[config.mk]
export PLATFORM = asap7
export DESIGN_NAME = if_id_queue
export DESIGN_NICKNAME = d
export VERILOG_FILES = /design/src/rtl/if_id_queue_pkg.sv /design/src/rtl/if_id_queue.sv
export SDC_FILE = /design/constraint.sdc
export NUM_CORES = 1
export LEC_CHECK = 0
export BUFFER_PORTS_ARGS = -buffer_cell BUFx2_ASAP7_75t_R
export CORE_ASPECT_RATIO = 1.1
export CORE_MARGIN = 1
export CORE_UTILIZATION = 34
export CORNER = TC
export DETAILED_ROUTE_END_ITERATION = 6
export PLACE_DENSITY_LB_ADDON = 0.15
export SETUP_SLACK_MARGIN = 20.0
export SYNTH_ARGS = -nofsm -noshare
export SYNTH_HDL_FRONTEND = slang
export SYNTH_SLANG_ARGS = --single-unit
[constraint.sdc]
# times in ps, capacitances in fF
create_clock -name clk -period 510 [get_ports clk]
set_input_delay 102 -clock clk [delete_from_list [all_inputs] [get_ports clk]]
set_output_delay 102 -clock clk [all_outputs]
set_load 2 [all_outputs]
[src/rtl/if_id_queue_pkg.sv]
// Shared fetch/decode pipeline types: the IF/ID tuple layout and the decode bubble word.
package if_id_queue_pkg;

    localparam int unsigned IF_ID_WIDTH = 32;

    typedef struct packed {
        logic [IF_ID_WIDTH-1:0] instruction;
        logic [IF_ID_WIDTH-1:0] pc_current;
        logic [IF_ID_WIDTH-1:0] pc_next;
    } if_id_entry_t;

    localparam logic [IF_ID_WIDTH-1:0] INSTR_NOP = '0;

endpackage

[src/rtl/if_id_queue.sv]
// Fetch-to-decode instruction queue: circular buffer of IF/ID tuples with valid/ready on
// both sides, a fetch stall when full and a synchronous flush for taken branches/jumps.
module if_id_queue
    import if_id_queue_pkg::*;
#(
    parameter int unsigned DEPTH = 4,
    parameter int unsigned WIDTH = IF_ID_WIDTH
) (
    input  logic                     clk,
    input  logic                     reset,
    input  logic                     in_valid,
    input  logic [WIDTH-1:0]         in_instruction,
    input  logic [WIDTH-1:0]         in_pc_current,
    input  logic [WIDTH-1:0]         in_pc_next,
    output logic                     in_ready,
    output logic                     fetch_stall,
    input  logic                     flush,
    output logic                     out_valid,
    output logic [WIDTH-1:0]         out_instruction,
    output logic [WIDTH-1:0]         out_pc_current,
    output logic [WIDTH-1:0]         out_pc_next,
    input  logic                     out_ready,
    output logic [$clog2(DEPTH):0]   count
);

    localparam int unsigned PTR_W = $clog2(DEPTH);
    localparam int unsigned CNT_W = PTR_W + 1;
    localparam logic [CNT_W-1:0] FULL_COUNT = CNT_W'(DEPTH);

    logic [PTR_W-1:0] wr_ptr_q, wr_ptr_d;
    logic [PTR_W-1:0] rd_ptr_q, rd_ptr_d;
    logic [CNT_W-1:0] count_q, count_d;
    logic             push, pop;

    if_id_entry_t mem_q [DEPTH];
    if_id_entry_t in_entry;
    if_id_entry_t head;

    // Readiness depends only on registered occupancy, never on out_ready.
    assign in_ready    = (count_q != FULL_COUNT);
    assign fetch_stall = ~in_ready;
    assign out_valid   = (count_q != '0);
    assign count       = count_q;

    assign push = in_valid && in_ready;
    assign pop  = out_valid && out_ready;

    assign in_entry = '{
        instruction: in_instruction,
        pc_current:  in_pc_current,
        pc_next:     in_pc_next
    };

    assign head = mem_q[rd_ptr_q];

    always_comb begin
        out_instruction = INSTR_NOP;
        out_pc_current  = '0;
        out_pc_next     = '0;
        if (out_valid) begin
            out_instruction = head.instruction;
            out_pc_current  = head.pc_current;
            out_pc_next     = head.pc_next;
        end
    end

    always_comb begin
        wr_ptr_d = wr_ptr_q;
        rd_ptr_d = rd_ptr_q;
        count_d  = count_q;
        if (flush) begin
            wr_ptr_d = '0;
            rd_ptr_d = '0;
            count_d  = '0;
        end else begin
            if (push) begin
                wr_ptr_d = wr_ptr_q + PTR_W'(1);
            end
            if (pop) begin
                rd_ptr_d = rd_ptr_q + PTR_W'(1);
            end
            unique case ({push, pop})
                2'b10:   count_d = count_q + CNT_W'(1);
                2'b01:   count_d = count_q - CNT_W'(1);
                default: count_d = count_q;
            endcase
        end
    end

    always_ff @(posedge clk) begin
        if (reset) begin
            wr_ptr_q <= '0;
            rd_ptr_q <= '0;
            count_q  <= '0;
        end else begin
            wr_ptr_q <= wr_ptr_d;
            rd_ptr_q <= rd_ptr_d;
            count_q  <= count_d;
        end
    end

    // Storage is never cleared; a write in a flush or reset cycle is simply dropped.
    always_ff @(posedge clk) begin
        if (push && !flush && !reset) begin
            mem_q[wr_ptr_q] <= in_entry;
        end
    end

endmodule
[asap7_excerpts/config.mk]
# Excerpt of asap7/config.mk
# The design's config.mk overrides what is set with ?=.
export DONT_USE_CELLS          = *x1p*_ASAP7* *xp*_ASAP7*
export DONT_USE_CELLS          += SDF* ICG*
export PLACE_DENSITY ?= 0.60
export MIN_ROUTING_LAYER       ?= M2
export MIN_CLK_ROUTING_LAYER   ?= M4
export MAX_ROUTING_LAYER       ?= M7
[asap7_excerpts/tech.lef]
# Excerpt of asap7/lef/asap7_tech_1x_201209.lef
LAYER M2
  TYPE ROUTING ;
  DIRECTION HORIZONTAL ;
  WIDTH 0.018 ;
  PITCH 0.045 0.036 ;
END M2
LAYER M3
  TYPE ROUTING ;
  DIRECTION VERTICAL ;
  PITCH 0.036 ;
  WIDTH 0.018 ;
END M3
LAYER M4
  TYPE ROUTING ;
  DIRECTION HORIZONTAL ;
  PITCH 0.048 ;
  WIDTH 0.024 ;
END M4
LAYER M5
  TYPE ROUTING ;
  DIRECTION VERTICAL ;
  PITCH 0.048 ;
  WIDTH 0.024 ;
END M5
LAYER M6
  TYPE ROUTING ;
  DIRECTION HORIZONTAL ;
  PITCH 0.064 ;
  WIDTH 0.032 ;
END M6
LAYER M7
  TYPE ROUTING ;
  DIRECTION VERTICAL ;
  PITCH 0.064 ;
  WIDTH 0.032 ;
  TYPE ROUTING ;
  DIRECTION VERTICAL ;
END M7
# Excerpt of asap7/lef/asap7sc7p5t_28_R_1x_220121a.lef
SITE asap7sc7p5t
  CLASS CORE ;
  SIZE 0.054 BY 0.270 ;
END asap7sc7p5t
[asap7_excerpts/setRC.tcl]
# Excerpt of asap7/setRC.tcl
# Resistance in kohm and capacitance in fF, per um of wire. Final timing uses extracted values instead.
set_layer_rc -layer M2 -resistance 4.62311E-02 -capacitance 1.84542E-01
set_layer_rc -layer M3 -resistance 3.63251E-02 -capacitance 1.53955E-01
set_layer_rc -layer M4 -resistance 2.03083E-02 -capacitance 1.89434E-01
set_layer_rc -layer M5 -resistance 1.93005E-02 -capacitance 1.71593E-01
set_layer_rc -layer M6 -resistance 1.18619E-02 -capacitance 1.76146E-01
set_layer_rc -layer M7 -resistance 1.25311E-02 -capacitance 1.47030E-01
set_wire_rc -signal -resistance 3.23151E-02 -capacitance 1.73323E-01
set_wire_rc -clock -resistance 5.13971E-02 -capacitance 1.44549E-01
[asap7_excerpts/cells.lib]
/* Excerpt of the cell library that the flow read, with its values unchanged. Cells: for some kinds
   of gate, the type with the most total area after synthesis of run 1. Some cells of the worst
   setup path after synthesis of run 1 are included. Some of that path's arcs have their delay
   table, in full. All files have the units and conditions of the first. Everything else is left
   out. */
/* asap7/lib/NLDM/asap7sc7p5t_AO_RVT_TT_nldm_211120.lib.gz */
library (asap7sc7p5t_AO_RVT_TT_nldm_211120) {
  delay_model : table_lookup;
  capacitive_load_unit (1,ff);
  leakage_power_unit : "1pW";
  time_unit : "1ps";
  voltage_unit : "1V";
  nom_temperature : 25;
  nom_voltage : 0.7;
  operating_conditions (PVT_0P7V_25C) {
    process : 1;
    temperature : 25;
    voltage : 0.7;
  }
  cell (AOI21x1_ASAP7_75t_R) {
    area : 0.11664;
    leakage_power () {
      value : 126.959;
    }
    pin (Y) {
      direction : output;
      function : "(!A1 * !B) + (!A2 * !B)";
      max_capacitance : 23.04;
    }
    pin (A1) {
      direction : input;
      capacitance : 1.11252;
      rise_capacitance : 1.09883;
      fall_capacitance : 1.11252;
    }
    pin (A2) {
      direction : input;
      capacitance : 0.963289;
      rise_capacitance : 0.963289;
      fall_capacitance : 0.962465;
    }
    pin (B) {
      direction : input;
      capacitance : 1.13437;
      rise_capacitance : 1.13437;
      fall_capacitance : 1.1324;
    }
  }
}
/* asap7/lib/NLDM/asap7sc7p5t_INVBUF_RVT_TT_nldm_220122.lib.gz */
library (asap7sc7p5t_INVBUF_RVT_TT_nldm_211120) {
  lu_table_template (delay_template_7x7_x1) {
    variable_1 : input_net_transition;
    variable_2 : total_output_net_capacitance;
  }
  cell (INVx1_ASAP7_75t_R) {
    area : 0.04374;
    pin (Y) {
      direction : output;
      function : "!A";
      max_capacitance : 46.08;
      timing () {
        related_pin : "A";
        timing_sense : negative_unate;
        timing_type : combinational;
        cell_fall (delay_template_7x7_x1) {
          index_1 ("5, 10, 20, 40, 80, 160, 320");
          index_2 ("0.72, 1.44, 2.88, 5.76, 11.52, 23.04, 46.08");
          values ( \
            "6.00518, 8.39622, 13.0781, 22.4237, 41.1426, 78.379, 153.031", \
            "7.71302, 10.1596, 14.8368, 24.1492, 42.761, 80.0613, 154.617", \
            "10.1061, 13.3743, 18.4017, 27.697, 46.399, 83.5346, 158.105", \
            "13.269, 17.8226, 24.5832, 35.049, 53.655, 90.7296, 165.181", \
            "17.3575, 23.7179, 33.1966, 47.1425, 68.0362, 105.158, 179.514", \
            "22.5185, 31.2389, 44.3655, 63.7283, 92.1292, 134.491, 208.906", \
            "28.6074, 40.4989, 58.5851, 85.3283, 124.678, 182.428, 267.697" \
          );
        }
      }
    }
    pin (A) {
      direction : input;
      capacitance : 0.619928;
      rise_capacitance : 0.619928;
      fall_capacitance : 0.619647;
    }
  }
}
/* asap7/lib/NLDM/asap7sc7p5t_OA_RVT_TT_nldm_211120.lib.gz */
library (asap7sc7p5t_OA_RVT_TT_nldm_211120) {
  lu_table_template (delay_template_7x7_x1) {
    variable_1 : input_net_transition;
    variable_2 : total_output_net_capacitance;
  }
  cell (OA211x2_ASAP7_75t_R) {
    area : 0.11664;
    leakage_power () {
      value : 158.446;
    }
    pin (Y) {
      direction : output;
      function : "(A1 * B * C) + (A2 * B * C)";
      max_capacitance : 92.16;
    }
    pin (A1) {
      direction : input;
      capacitance : 0.488092;
      rise_capacitance : 0.483123;
      fall_capacitance : 0.488092;
    }
    pin (A2) {
      direction : input;
      capacitance : 0.516908;
      rise_capacitance : 0.516651;
      fall_capacitance : 0.516908;
    }
    pin (B) {
      direction : input;
      capacitance : 0.393812;
      rise_capacitance : 0.393812;
      fall_capacitance : 0.387549;
    }
    pin (C) {
      direction : input;
      capacitance : 0.404454;
      rise_capacitance : 0.404454;
      fall_capacitance : 0.395856;
    }
  }
  cell (OA21x2_ASAP7_75t_R) {
    area : 0.10206;
    pin (Y) {
      direction : output;
      function : "(A1 * B) + (A2 * B)";
      max_capacitance : 92.16;
      timing () {
        related_pin : "A1";
        timing_sense : positive_unate;
        timing_type : combinational;
        cell_fall (delay_template_7x7_x1) {
          index_1 ("5, 10, 20, 40, 80, 160, 320");
          index_2 ("1.44, 2.88, 5.76, 11.52, 23.04, 46.08, 92.16");
          values ( \
            "23.8591, 27.3456, 33.0815, 43.1277, 62.1637, 99.7438, 174.61", \
            "25.1168, 28.5936, 34.3381, 44.4101, 63.4601, 101.034, 175.903", \
            "27.6404, 31.1131, 36.8611, 46.9376, 66.0017, 103.549, 178.44", \
            "32.2388, 35.7356, 41.5246, 51.5884, 70.4543, 108.009, 182.874", \
            "39.1001, 42.8197, 48.804, 59.0562, 78.017, 115.582, 190.418", \
            "49.133, 53.105, 59.41, 69.9982, 89.3092, 126.96, 201.885", \
            "63.2581, 67.6833, 74.4906, 85.5832, 104.962, 142.539, 217.486" \
          );
        }
      }
    }
    pin (A1) {
      direction : input;
      capacitance : 0.554684;
      rise_capacitance : 0.547145;
      fall_capacitance : 0.554684;
    }
    pin (A2) {
      direction : input;
      capacitance : 0.584891;
      rise_capacitance : 0.583924;
      fall_capacitance : 0.584891;
    }
    pin (B) {
      direction : input;
      capacitance : 0.572654;
      rise_capacitance : 0.572654;
      fall_capacitance : 0.565111;
    }
  }
}
/* asap7/lib/NLDM/asap7sc7p5t_SEQ_RVT_TT_nldm_220123.lib */
library (asap7sc7p5t_SEQ_RVT_TT_nldm_220123) {
  lu_table_template (delay_template_7x7) {
    variable_1 : input_net_transition;
    variable_2 : total_output_net_capacitance;
  }
  cell (DFFHQNx1_ASAP7_75t_R) {
    area : 0.2916;
    leakage_power () {
      value : 229.737;
    }
    pin (QN) {
      direction : output;
      function : "IQN";
      max_capacitance : 46.08;
      timing () {
        related_pin : "CLK";
        timing_sense : non_unate;
        timing_type : rising_edge;
        cell_rise (delay_template_7x7) {
          index_1 ("5, 10, 20, 40, 80, 160, 320");
          index_2 ("0.72, 1.44, 2.88, 5.76, 11.52, 23.04, 46.08");
          values ( \
            "46.8856, 51.7585, 59.6949, 73.0025, 96.6372, 142.289, 233.065", \
            "48.6113, 53.4897, 61.4278, 74.7336, 98.3684, 144.016, 234.801", \
            "51.8696, 56.7494, 64.6866, 77.9935, 101.628, 147.28, 238.056", \
            "57.2704, 62.1524, 70.0953, 83.3979, 107.046, 152.682, 243.462", \
            "64.7174, 69.5804, 77.5282, 90.8352, 114.478, 160.117, 250.894", \
            "74.8327, 79.7006, 87.6505, 100.964, 124.6, 170.263, 261.046", \
            "88.0252, 92.9301, 100.866, 114.184, 137.832, 183.475, 274.383" \
          );
        }
      }
    }
    pin (CLK) {
      direction : input;
      capacitance : 0.474736;
      rise_capacitance : 0.474467;
      fall_capacitance : 0.474736;
    }
    pin (D) {
      direction : input;
      capacitance : 0.558822;
      rise_capacitance : 0.558822;
      fall_capacitance : 0.555706;
    }
    ff (IQN,IQNN) {
      clocked_on : "CLK";
      next_state : "!D";
    }
  }
}
**Use of the excerpt's cells after synthesis of run 1**

Cells by type:

| cell type | number | area of all instances (µm²) |
|---|---|---|
| DFFHQNx1 | 393 | 114.599 |
| OA211x2 | 195 | 22.745 |
| AOI21x1 | 194 | 22.628 |
| INVx1 | 392 | 17.146 |
| OA21x2 | 102 | 10.410 |
| types not in the excerpt (19) | 998 | 94.303 |
| total | 2,274 | 281.831 |

**Slew, load and delay along the worst setup path after synthesis of run 1**

Ideal clock, no wire load.

- Kind: flip-flop to output port
- Clock arrival at the launching flip-flop: 0.0 ps

Arcs:

| cell type | pins | transitions | slew at the input (ps) | output load (fF) | arc delay (ps) |
|---|---|---|---|---|---|
| DFFHQNx1 | CLK -> QN | rise -> rise | 0.0 | 3.83 | 62.3 |
| INVx1 | A -> Y | rise -> fall | 44.9 | 3.21 | 26.9 |
| BUFx2 | A -> Y | fall -> fall | 30.9 | 4.51 | 33.4 |
| BUFx2 | A -> Y | fall -> fall | 20.0 | 3.96 | 28.8 |
| OA211x2 | C -> Y | fall -> fall | 17.9 | 0.55 | 38.9 |
| OA21x2 | A1 -> Y | fall -> fall | 12.5 | 2.00 | 27.1 |

- Arrival time: 217.4 ps
- Required time: 408.0 ps
- Slack: 190.6 ps

==> out/results.md, run 1 <==
## Run status
• complete, but fails checks — result of the run
• max-slew violations — failing checks

## Placement
• 202 — count of buffers inserted at the top-level ports
• 0.535 — routability cong.
• 289 um^2 — placed standard-cell area
• 3750 um — hpwl dp
• 103 ps — pre-CTS setup slack

## Hold path
• wr_ptr_q[1]$_SDFFE_PP0P_ — hold worst-path end
• reset — hold path startpoint
• input port to register — path class of the lowest-slack min-delay path
• 3 — Hold Path Stages

## Clocking
• BUFx8_ASAP7_75t_R — Root Buffer Master
• 23 — cts bufs inserted
• 393 — clk sink count
• 95 ps — latest clock arrival within the worst-skew pair
• 17 ps — clock-pin slew on the worst setup and hold paths
• 3 — buffer depth of the longest clock path
• 1 — number of H-tree levels
• done — TritonCTS clock tree

## Synthesis
• 393 — synthesis-stage register bit count
• 0.114% — xor and xnor area share after synthesis
• DFFHQNx1_ASAP7_75t_R — most numerous cell in the Yosys netlist
• DFFHQNx1_ASAP7_75t_R — post-synth top area cell
• 2274 — post-synthesis cell count
• 12.8% — area share of and/or/nand/nor cells after synthesis
• 2375 — synthesized netlist net count
• compound AO/OA/AOI/OAI gates — largest family of logic cells by synthesized area
• 32.9% — compound-gate portion of the synthesized area
• 0% — Post-synth ARST share
• DFFHQNx1_ASAP7_75t_R, OA211x2_ASAP7_75t_R, AOI21x1_ASAP7_75t_R — top post-synthesis cells by area
• 282 um^2 — Syn Std Cell Area
• DFFHQNx1_ASAP7_75t_R — most used flip-flop cell after synthesis
• 1 — yosys warns
• DFFHQNx1_ASAP7_75t_R, INVx1_ASAP7_75t_R, AO21x2_ASAP7_75t_R — leading post-synthesis cells by instance count
• 24 — number of library cell types mapped by synthesis
• 0% — adder-cell area share of the yosys netlist
• 40.7% — fraction of the yosys area taken by sequential cells
• 0.124 um^2 — mean area per synthesized cell
• 40.7% — area share of the largest cell type after synthesis

## Floorplanning
• 111 — # rows
• 948 um^2 — overall die area
• 821 um^2 — area of the core
• 32.2 um — die extent in y
• 34.3% — effective utilization at floorplan
• 203 — number of top-level design ports
• 29.5 um — width of the die

## Timing
• 30.2 ps — worst hold slack after final layout
• 2110 MHz — top achievable clock speed
• false — setup repair after global routing missed its margin
• 92.7% — final worst-path cycle share
• 521 ps — Least-Margin Pin Slew
• 89 — number of pins with negative max-slew slack in the final report
• 9.83 ps — worst clock skew
• 0 — final setup fails
• -62.8% — max-slew headroom at the worst pin
• 0 — final number of hold-violating endpoints
• 37.2 ps — final worst setup slack
• 473 ps — clock period minus final worst setup slack
• 0 ps — total negative slack

## Layout
• 36.5% — fin util
• 6.18% — Syn-to-layout area delta
• 34.0% — share of post-route cells with drive strength above 1
• 0 — number of diodes
• 299 um^2 — Finished Cell Area
• 2434 — final net count

## Job
• 0 — max-cap viol count

## Routing
• 0 — post-route ant nets
• 390 — number of design-rule violations left by the first detailed-router iteration
• 0 — detailed-route DRC error count
• 7.34 — number of vias per cell
• 2.54 um — routed wirelength normalized by instance count
• 4 — total iterations of the first detailed-routing run
• 6660 um — final routed wirelength across all metal layers
• 19300 — detailed-route via count

## Critical path
• register to register — worst setup path class
• count[0]$_SDFFE_PP0P_ — origin of the critical flop-to-flop path
• 599 ps — data required time at the worst endpoint
• mem_q[1][17]$_DFFE_PP_ — Critical R2R Capture
• register — endpoint kind of the worst setup timing path
• register — startpoint kind of the worst setup timing path
• 37 ps — flop2flop setup slack
• 193 — Worst Path Max Fanout
• 5 — Worst R2R Path Depth
• count[0]$_SDFFE_PP0P_ — origin of the worst setup path
• 562 ps — data arrival time of the worst path

## Global route
• 0 — GRT Residual Overflow
• 8.28% — aggregate global-route resource usage
• 17.7% — M3 Track Usage GR
• 17900 — via count of the first global-routing pass
• 1.54% — M4 usage
• 10100 um — global-route wire length before repair
• 19.2% — M2 global-route usage
• M2 — Most Crowded Layer GR
• 194 — largest net degree at the start of global routing

## Pwr
• 281 nW — leakage component of the power
• 4.49 mV — maximum resistive drop on vdd
• 7900 mW/mm^2 — power per standard cell area

## power by group
| group | internal (mW) | total (mW) | switching [mW] | leakage, nW |
|---|---|---|---|---|
| combinational | 0.245 | 0.418 | 0.173 | 178 |
| sequential | 1.12 | 1.21 | 0.0881 | 87.4 |
| clock | 0.402 | 0.742 | 0.340 | 15.5 |
## how the worst max path moves through the flow
stage,endpoint,cells after the start,slack (ps)
CTS,out_instruction[28],4,21
finish,mem_q[1][17]$_DFFE_PP_,5,37
detailed placement,mem_q[1][70]$_DFFE_PP_,6,103
floorplan,out_instruction[0],5,191
global placement,mem_q[1][73]$_DFFE_PP_,6,100
global route,out_pc_next[31],5,27
## critical path: stages (launching register included)
cell	delay [ps]
DFFHQNx1_ASAP7_75t_R	83
NAND2x2_ASAP7_75t_R	21
OA211x2_ASAP7_75t_R	48
BUFx24_ASAP7_75t_R	50
AND3x1_ASAP7_75t_R	74
AO21x2_ASAP7_75t_R	27
## final cells by class
cell class	count	area [um^2]
clock buffers	36	9.68
clock inverters	5	0.467
fillers	4017	521
inverters	392	17.2
multi-input cells	1287	129
flip-flops and latches	393	115
well taps	278	8.11
repair buffers	236	20.0
## state kept, by name, summed over array words and instances, names as in the netlist, named ones only
register,count
mem_q,384
count,3
wr_ptr_q,2
rd_ptr_q,2
## cells by family after synthesis
group	after synthesis
AO/OA/AOI/OAI	877
buffers and inverters	594
AND/OR/NAND/NOR	408
flip-flops	393
XOR/XNOR	2
## per-stage QoR
stage | power, mW | cells
3_5_place_dp | 1.66 | 2583
5_1_grt | 2.43 | 2627
6_report | 2.37 | 2627
3_3_place_gp | 1.65 | 2583
4_1_cts | 2.38 | 2627
2_1_floorplan | 1.60 | 2274
## cell usage in the layout, fill, tap and decap left out, drive strengths merged
master	count
OR3	1
NOR2	4
AO21	386
XNOR2	1
OR4	1
INV	397
AND4	1
DFFHQN	393
NAND2	199
AOI21	194
AND2	7
OA21	102
OA211	195
AND3	194
BUF	272
NAND3	1
XOR2	1
## what timing repair did
item	4_1_cts	5_1_grt
setup endpoints to repair	68	79
pin swaps	0	0
setup buffers	3	0
gates resized for setup	7	3
hold buffers	0	0
## metal layers
| metal | up-vias | routed length [um] |
|---|---|---|
| M7 | - | 0 |
| M6 | 0 | 0 |
| M5 | 0 | 179 |
| M4 | 159 | 429 |
| M3 | 754 | 3330 |
| M2 | 10700 | 2730 |
| M1 | 7632 | - |
Note: power is estimated with default switching activity, not from simulation.
==> run 2: changes to the inputs <==
--- a/config.mk
+++ b/config.mk
@@ -8,8 +8,9 @@
 export BUFFER_PORTS_ARGS = -buffer_cell BUFx2_ASAP7_75t_R
 export CORE_ASPECT_RATIO = 1.1
 export CORE_MARGIN = 1
-export CORE_UTILIZATION = 34
+export CORE_UTILIZATION = 55
 export CORNER = TC
+export CTS_CLUSTER_DIAMETER = 10
 export DETAILED_ROUTE_END_ITERATION = 6
 export PLACE_DENSITY_LB_ADDON = 0.15
 export SETUP_SLACK_MARGIN = 20.0
==> constraint.sdc (replaced) <==
# times in ps, capacitances in fF
create_clock -name clk -period 540 [get_ports clk]
set_input_delay 108 -clock clk [delete_from_list [all_inputs] [get_ports clk]]
set_output_delay 108 -clock clk [all_outputs]
set_load 2 [all_outputs]
==> out/results.md, run 2 (synthesis gave the netlist of run 1 again) <==
## Floorplanning
• 506 um^2 — area of the core, -38%
• 203 — number of top-level design ports, unchanged
• 607 um^2 — overall die area, -36%
• 23.6 um — width of the die, -20%
• 25.7 um — die extent in y, -20%
• 87 — # rows, -22%
• 55.7% — effective utilization at floorplan, +21 points

## Routing
• 4 — total iterations of the first detailed-routing run, unchanged
• 0 — post-route ant nets, unchanged
• 2.40 um — routed wirelength normalized by instance count, -5.6%
• 0 — detailed-route DRC error count, unchanged
• 6050 um — final routed wirelength across all metal layers, -9.2%
• 7.76 — number of vias per cell, +5.7%
• 491 — number of design-rule violations left by the first detailed-router iteration, +26%
• 19600 — detailed-route via count, +1.6%

## Timing
• 370 ps — Least-Margin Pin Slew, -151 ps
• 8.67 ps — final worst setup slack, -28.5 ps
• 34 — number of pins with negative max-slew slack in the final report, -62%
• 9.75 ps — worst clock skew, -0.0776 ps
• 531 ps — clock period minus final worst setup slack
• 36.2 ps — worst hold slack after final layout, +5.91 ps
• false — setup repair after global routing missed its margin
• 1880 MHz — top achievable clock speed
• 0 — final number of hold-violating endpoints, unchanged
• 0 ps — total negative slack, unchanged
• -15.7% — max-slew headroom at the worst pin, +47 points
• 0 — final setup fails, unchanged
• 98.4% — final worst-path cycle share

## Layout
• 129 um^2 — multi-input gate area in the final layout, unchanged
• 115 um^2 — Reg area, unchanged
• 384 — Largest register FFs, unchanged
• 2675 — count of fill cells added during filler insertion, -33%
• mem_q — Top reg by flops
• 0 — number of diodes, unchanged
• 296 um^2 — Finished Cell Area, -1.2%
• 34.1% — share of post-route cells with drive strength above 1, +0.084 points
• 4.93% — Syn-to-layout area delta
• INVx1_ASAP7_75t_R, DFFHQNx1_ASAP7_75t_R, AO21x2_ASAP7_75t_R — commonest cells after routing, fill and taps aside
• 2437 — final net count, +0.12%

## Global route
• 17800 — via count of the first global-routing pass, -0.70%
• 137 — largest net degree at the start of global routing, -29%
• 11.6% — aggregate global-route resource usage, +3.3 points
• 0 — GRT Residual Overflow, unchanged
• 9360 um — global-route wire length before repair, -7.0%

## Pwr
• 279 nW — leakage component of the power, -0.94%
• 2.19 mW — Power Total, -7.4%
• 7400 mW/mm^2 — power per standard cell area, -6.3%
• 4.09 mV — maximum resistive drop on vdd, -9.0%

## Clocking
• 93 ps — latest clock arrival within the worst-skew pair, -2 ps
• 393 — clk sink count, unchanged
• 20 ps — clock-pin slew on the worst setup and hold paths, +2 ps
• 22 — cts bufs inserted, -4.3%
• done — TritonCTS clock tree
• 1 — number of H-tree levels, unchanged
• 0 — hold-fix buffer count after cts, unchanged
• 3 — buffer depth of the longest clock path, unchanged
• BUFx8_ASAP7_75t_R — Root Buffer Master

## Hold path
• in_pc_next[13] — hold path startpoint
• input port to register — path class of the lowest-slack min-delay path
• 2 — Hold Path Stages, -1

## Placement
• 3470 um — hpwl dp, -7.4%
• 285 um^2 — placed standard-cell area, -1.2%
• 202 — count of buffers inserted at the top-level ports, unchanged
• 129 ps — pre-CTS setup slack, +26.2 ps
• 0.535 — routability cong., about the same

## Critical path
• 432 ps — data required time at the worst endpoint, -167 ps
• OA211x2_ASAP7_75t_R — cell with the largest stage delay on the worst path
• 3 — CP bufs+invs, +2
• primary output — endpoint kind of the worst setup timing path
• register — startpoint kind of the worst setup timing path
• 423 ps — data arrival time of the worst path, -139 ps
• register to primary output — worst setup path class
• 58 — Worst Path Max Fanout, -70%
• 69 ps — crit-path max cell delay, -15 ps
• 5 — Worst R2R Path Depth, unchanged
• INVx2 > BUFx10 > OA211x2 > OA21x2 > BUFx2 — series of cell instances along the critical path
• buffers and inverters — category of cells accounting for the largest share of critical-path delay
• 5 — total stage count of the critical path, unchanged
• count[0]$_SDFFE_PP0P_ — origin of the critical flop-to-flop path

## Job
• 0 — max-cap viol count, unchanged

## Run status
• complete, but fails checks — result of the run
• max-slew violations — failing checks

run 2: metal layers:
| metal | share of wire (%) | wire (um) | global-route usage (%) | vias up |
|---|---|---|---|---|
| M3 | 49 | 2950 | 23.8 | 1068 |
| M6 | 0 | 0 | 0 | 0 |
| M4 | 9.2 | 558 | 2.28 | 136 |
| M7 | 0 | 0 | 0 | - |
| M5 | 2.5 | 153 | 2.23 | 2 |
| M1 | - | - | - | 7638 |
| M2 | 39 | 2390 | 28.2 | 10700 |
run 2: final timing paths:
path	end	slack (ps)
worst min-delay path	mem_q[3][13]$_DFFE_PP_	36
worst max-delay path	out_pc_current[5]	9
worst max register to register	mem_q[1][76]$_DFFE_PP_	172
worst min register to register	mem_q[3][38]$_DFFE_PP_	67
run 2: through the flow:
| stage | util, % | cells |
|---|---|---|
| final | 58.4 | 2526 |
| after global routing | 58.4 | 2526 |
| after CTS | 58.3 | 2521 |
| after detailed placement | 56.3 | 2481 |
| after global placement | 56.3 | 2481 |
| after floorplan | - | 2274 |
run 2: worst reg2reg max path: stages (launching register included):
cell,delay (ps)
DFFHQNx1_ASAP7_75t_R,81
NAND2x2_ASAP7_75t_R,31
OA211x2_ASAP7_75t_R,44
BUFx6f_ASAP7_75t_R,84
AND3x1_ASAP7_75t_R,96
AO21x2_ASAP7_75t_R,18
run 2: layout make-up:
type                    count  share of cell area, %
repair buffers            240                   6.64
inverters                 392                   5.80
clock buffers              35                   2.99
multi-input cells        1287                   43.7
flip-flops and latches    393                   38.8
well taps                 174                   1.72
clock inverters             5                  0.414
run 2: where the power goes:
group          switching [mW]  leakage, nW  total (mW)  internal, mW
combinational           0.164          177       0.394         0.230
clock                   0.311         14.3       0.657         0.346
sequential             0.0840         87.4        1.14          1.05
run 2: timing repair:
| action | CTS | global route |
|---|---|---|
| setup buffers | 0 | 5 |
| resized for setup | 0 | 1 |
| endpoints found under the setup margin | 0 | 41 |
==> run 3: changes to the inputs <==
==> constraint.sdc (replaced) <==
# times in ps, capacitances in fF
create_clock -name clk -period 540 [get_ports clk]
set_input_delay 81 -clock clk [delete_from_list [all_inputs] [get_ports clk]]
set_output_delay 81 -clock clk [all_outputs]
set_load 2 [all_outputs]
==> out/results.md, run 3 (synthesis gave the netlist of run 1 again) <==
## Layout
• 384 — Largest register FFs, unchanged
• 33.6% — share of post-route cells with drive strength above 1, -0.45 points
• mem_q — Top reg by flops
• 0 — number of diodes, unchanged
• 2425 — final net count, -0.49%
• 2756 — count of fill cells added during filler insertion, +3.0%
• 4.12% — Syn-to-layout area delta
• INVx1_ASAP7_75t_R, DFFHQNx1_ASAP7_75t_R, AO21x2_ASAP7_75t_R — commonest cells after routing, fill and taps aside

## Clocking
• BUFx8_ASAP7_75t_R — Root Buffer Master
• 3 — buffer depth of the longest clock path, unchanged
• 0 — total of cells resized after clock tree synthesis, unchanged
• 22 — cts bufs inserted, unchanged
• 1 — number of H-tree levels, unchanged
• 19 ps — clock-pin slew on the worst setup and hold paths, about the same
• 94 ps — latest clock arrival within the worst-skew pair, about the same
• done — TritonCTS clock tree
• 0 — post-CTS setup-driven buffer insertion count, unchanged
• 0 — hold-fix buffer count after cts, unchanged
• 393 — clk sink count, unchanged

## Timing
• 22 — number of pins with negative max-slew slack in the final report, -35%
• 334 ps — Least-Margin Pin Slew, -36.2 ps
• 514 ps — clock period minus final worst setup slack, -17.8 ps
• false — setup repair after global routing missed its margin
• 1950 MHz — top achievable clock speed, +3.5%
• 0 ps — total negative slack, unchanged
• 0 — final setup fails, unchanged
• 10.7 ps — worst clock skew, +0.906 ps
• 0 — final number of hold-violating endpoints, unchanged
• 26.4 ps — final worst setup slack, +17.8 ps
• 95.1% — final worst-path cycle share, -3.3 points
• -4.37% — max-slew headroom at the worst pin, +11 points
• 10.6 ps — worst hold slack after final layout, -25.5 ps

## Critical path
• 433 ps — data arrival time of the worst path, +9 ps
• mem_q[1][43]$_DFFE_PP_ — Critical R2R Capture
• primary output — endpoint kind of the worst setup timing path
• 128 — Worst Path Max Fanout, +120%
• 149 ps — flop2flop setup slack, -23 ps
• count[0]$_SDFFE_PP0P_ — origin of the critical flop-to-flop path
• register — startpoint kind of the worst setup timing path
• register to primary output — worst setup path class
• 5 — Worst R2R Path Depth, unchanged
• 459 ps — data required time at the worst endpoint, +27 ps

## Routing
• M5 — highest metal used
• 2330 um — M2 WL, -2.2%
• 19200 — detailed-route via count, -1.9%
• 5820 um — final routed wirelength across all metal layers, -3.8%
• 2820 um — M3 routed WL, -4.5%
• 513 um — M4 layer wire length in the routed design, -8.1%
• 2.32 um — routed wirelength normalized by instance count, -3.2%
• 0 — detailed-route DRC error count, unchanged
• 0 — post-route ant nets, unchanged
• 7.66 — number of vias per cell, -1.3%
• 4 — total iterations of the first detailed-routing run, unchanged
• 494 — number of design-rule violations left by the first detailed-router iteration, +0.61%

## Floorplanning
• 25.7 um — die extent in y, unchanged
• 506 um^2 — area of the core, unchanged
• 203 — number of top-level design ports, unchanged
• 23.6 um — width of the die, unchanged
• 87 — # rows, unchanged
• 607 um^2 — overall die area, unchanged
• 55.7% — effective utilization at floorplan, unchanged

## Placement
• 202 — count of buffers inserted at the top-level ports, unchanged
• 3320 um — hpwl dp, -4.3%
• 138 ps — pre-CTS setup slack, +9.46 ps
• 0.534 — routability cong., -0.24%

## Run status
• complete, but fails checks — result of the run
• max-slew violations — failing checks

## Job
• 0 — max-cap viol count, unchanged

## Pwr
• 4.05 mV — maximum resistive drop on vdd, -0.83%
• 274 nW — leakage component of the power, -1.5%
• 7360 mW/mm^2 — power per standard cell area, -0.59%

## Global route
• 9080 um — global-route wire length before repair, -3.0%
• 17600 — via count of the first global-routing pass, -0.81%
• 154 — largest net degree at the start of global routing, +12%
• 11.2% — aggregate global-route resource usage, -0.40 points
• 0 — GRT Residual Overflow, unchanged

## Hold path
• in_pc_next[3] — hold path startpoint
• mem_q[2][3]$_DFFE_PP_ — hold worst-path end
• input port to register — path class of the lowest-slack min-delay path
• 2 — Hold Path Stages, unchanged

[run 3: worst max-delay path by stage]
stage,startpoint,endpoint,cells after the start
floorplan,register,out_instruction[0],5
global placement,flush,mem_q[2][24]$_DFFE_PP_,6
detailed placement,flush,mem_q[2][14]$_DFFE_PP_,6
CTS,register,out_pc_current[30],5
global route,register,out_pc_next[16],4
finish,register,out_instruction[26],4
[run 3: report_power, final]
group / switching (mW) / total, mW / internal [mW]
combinational: 0.162 / 0.392 / 0.230
sequential: 0.0836 / 1.14 / 1.06
clock: 0.299 / 0.629 / 0.330
[run 3: stage by stage]
step / power, mW / utilization, % / cells / cell area, um^2
after CTS: 2.17 / 58.0 / 2510 / 293
final: 2.16 / 58.0 / 2510 / 293
after global routing: 2.22 / 58.0 / 2510 / 293
after detailed placement: 1.56 / 56.2 / 2474 / 284
after global placement: 1.55 / 56.2 / 2474 / 284
after floorplan: 1.51 / - / 2274 / 282
[run 3: final cells by class]
class | count | area, um^2 | area share, %
Timing Repair Buffer | 228 | 18.2 | 6.21
Sequential cell | 393 | 115 | 39.1
Inverter | 392 | 17.2 | 5.85
Tap cell | 174 | 5.07 | 1.73
Clock buffer | 33 | 8.50 | 2.90
Multi-Input combinational cell | 1287 | 129 | 44.0
Clock inverter | 3 | 0.714 | 0.243
[run 3: metal layers]
metal | track usage (%) | up-vias
M7 | 0 | -
M6 | 0 | 0
M5 | 2.19 | 0
M4 | 1.98 | 131
M3 | 22.7 | 929
M2 | 27.7 | 10500
M1 | - | 7610
[run 3: worst max-delay path: stages (launching register included)]
cell and delay [ps]:
DFFHQNx3_ASAP7_75t_R 111, BUFx24_ASAP7_75t_R 56, OA211x2_ASAP7_75t_R 68, OA21x2_ASAP7_75t_R 27, BUFx2_ASAP7_75t_R 23
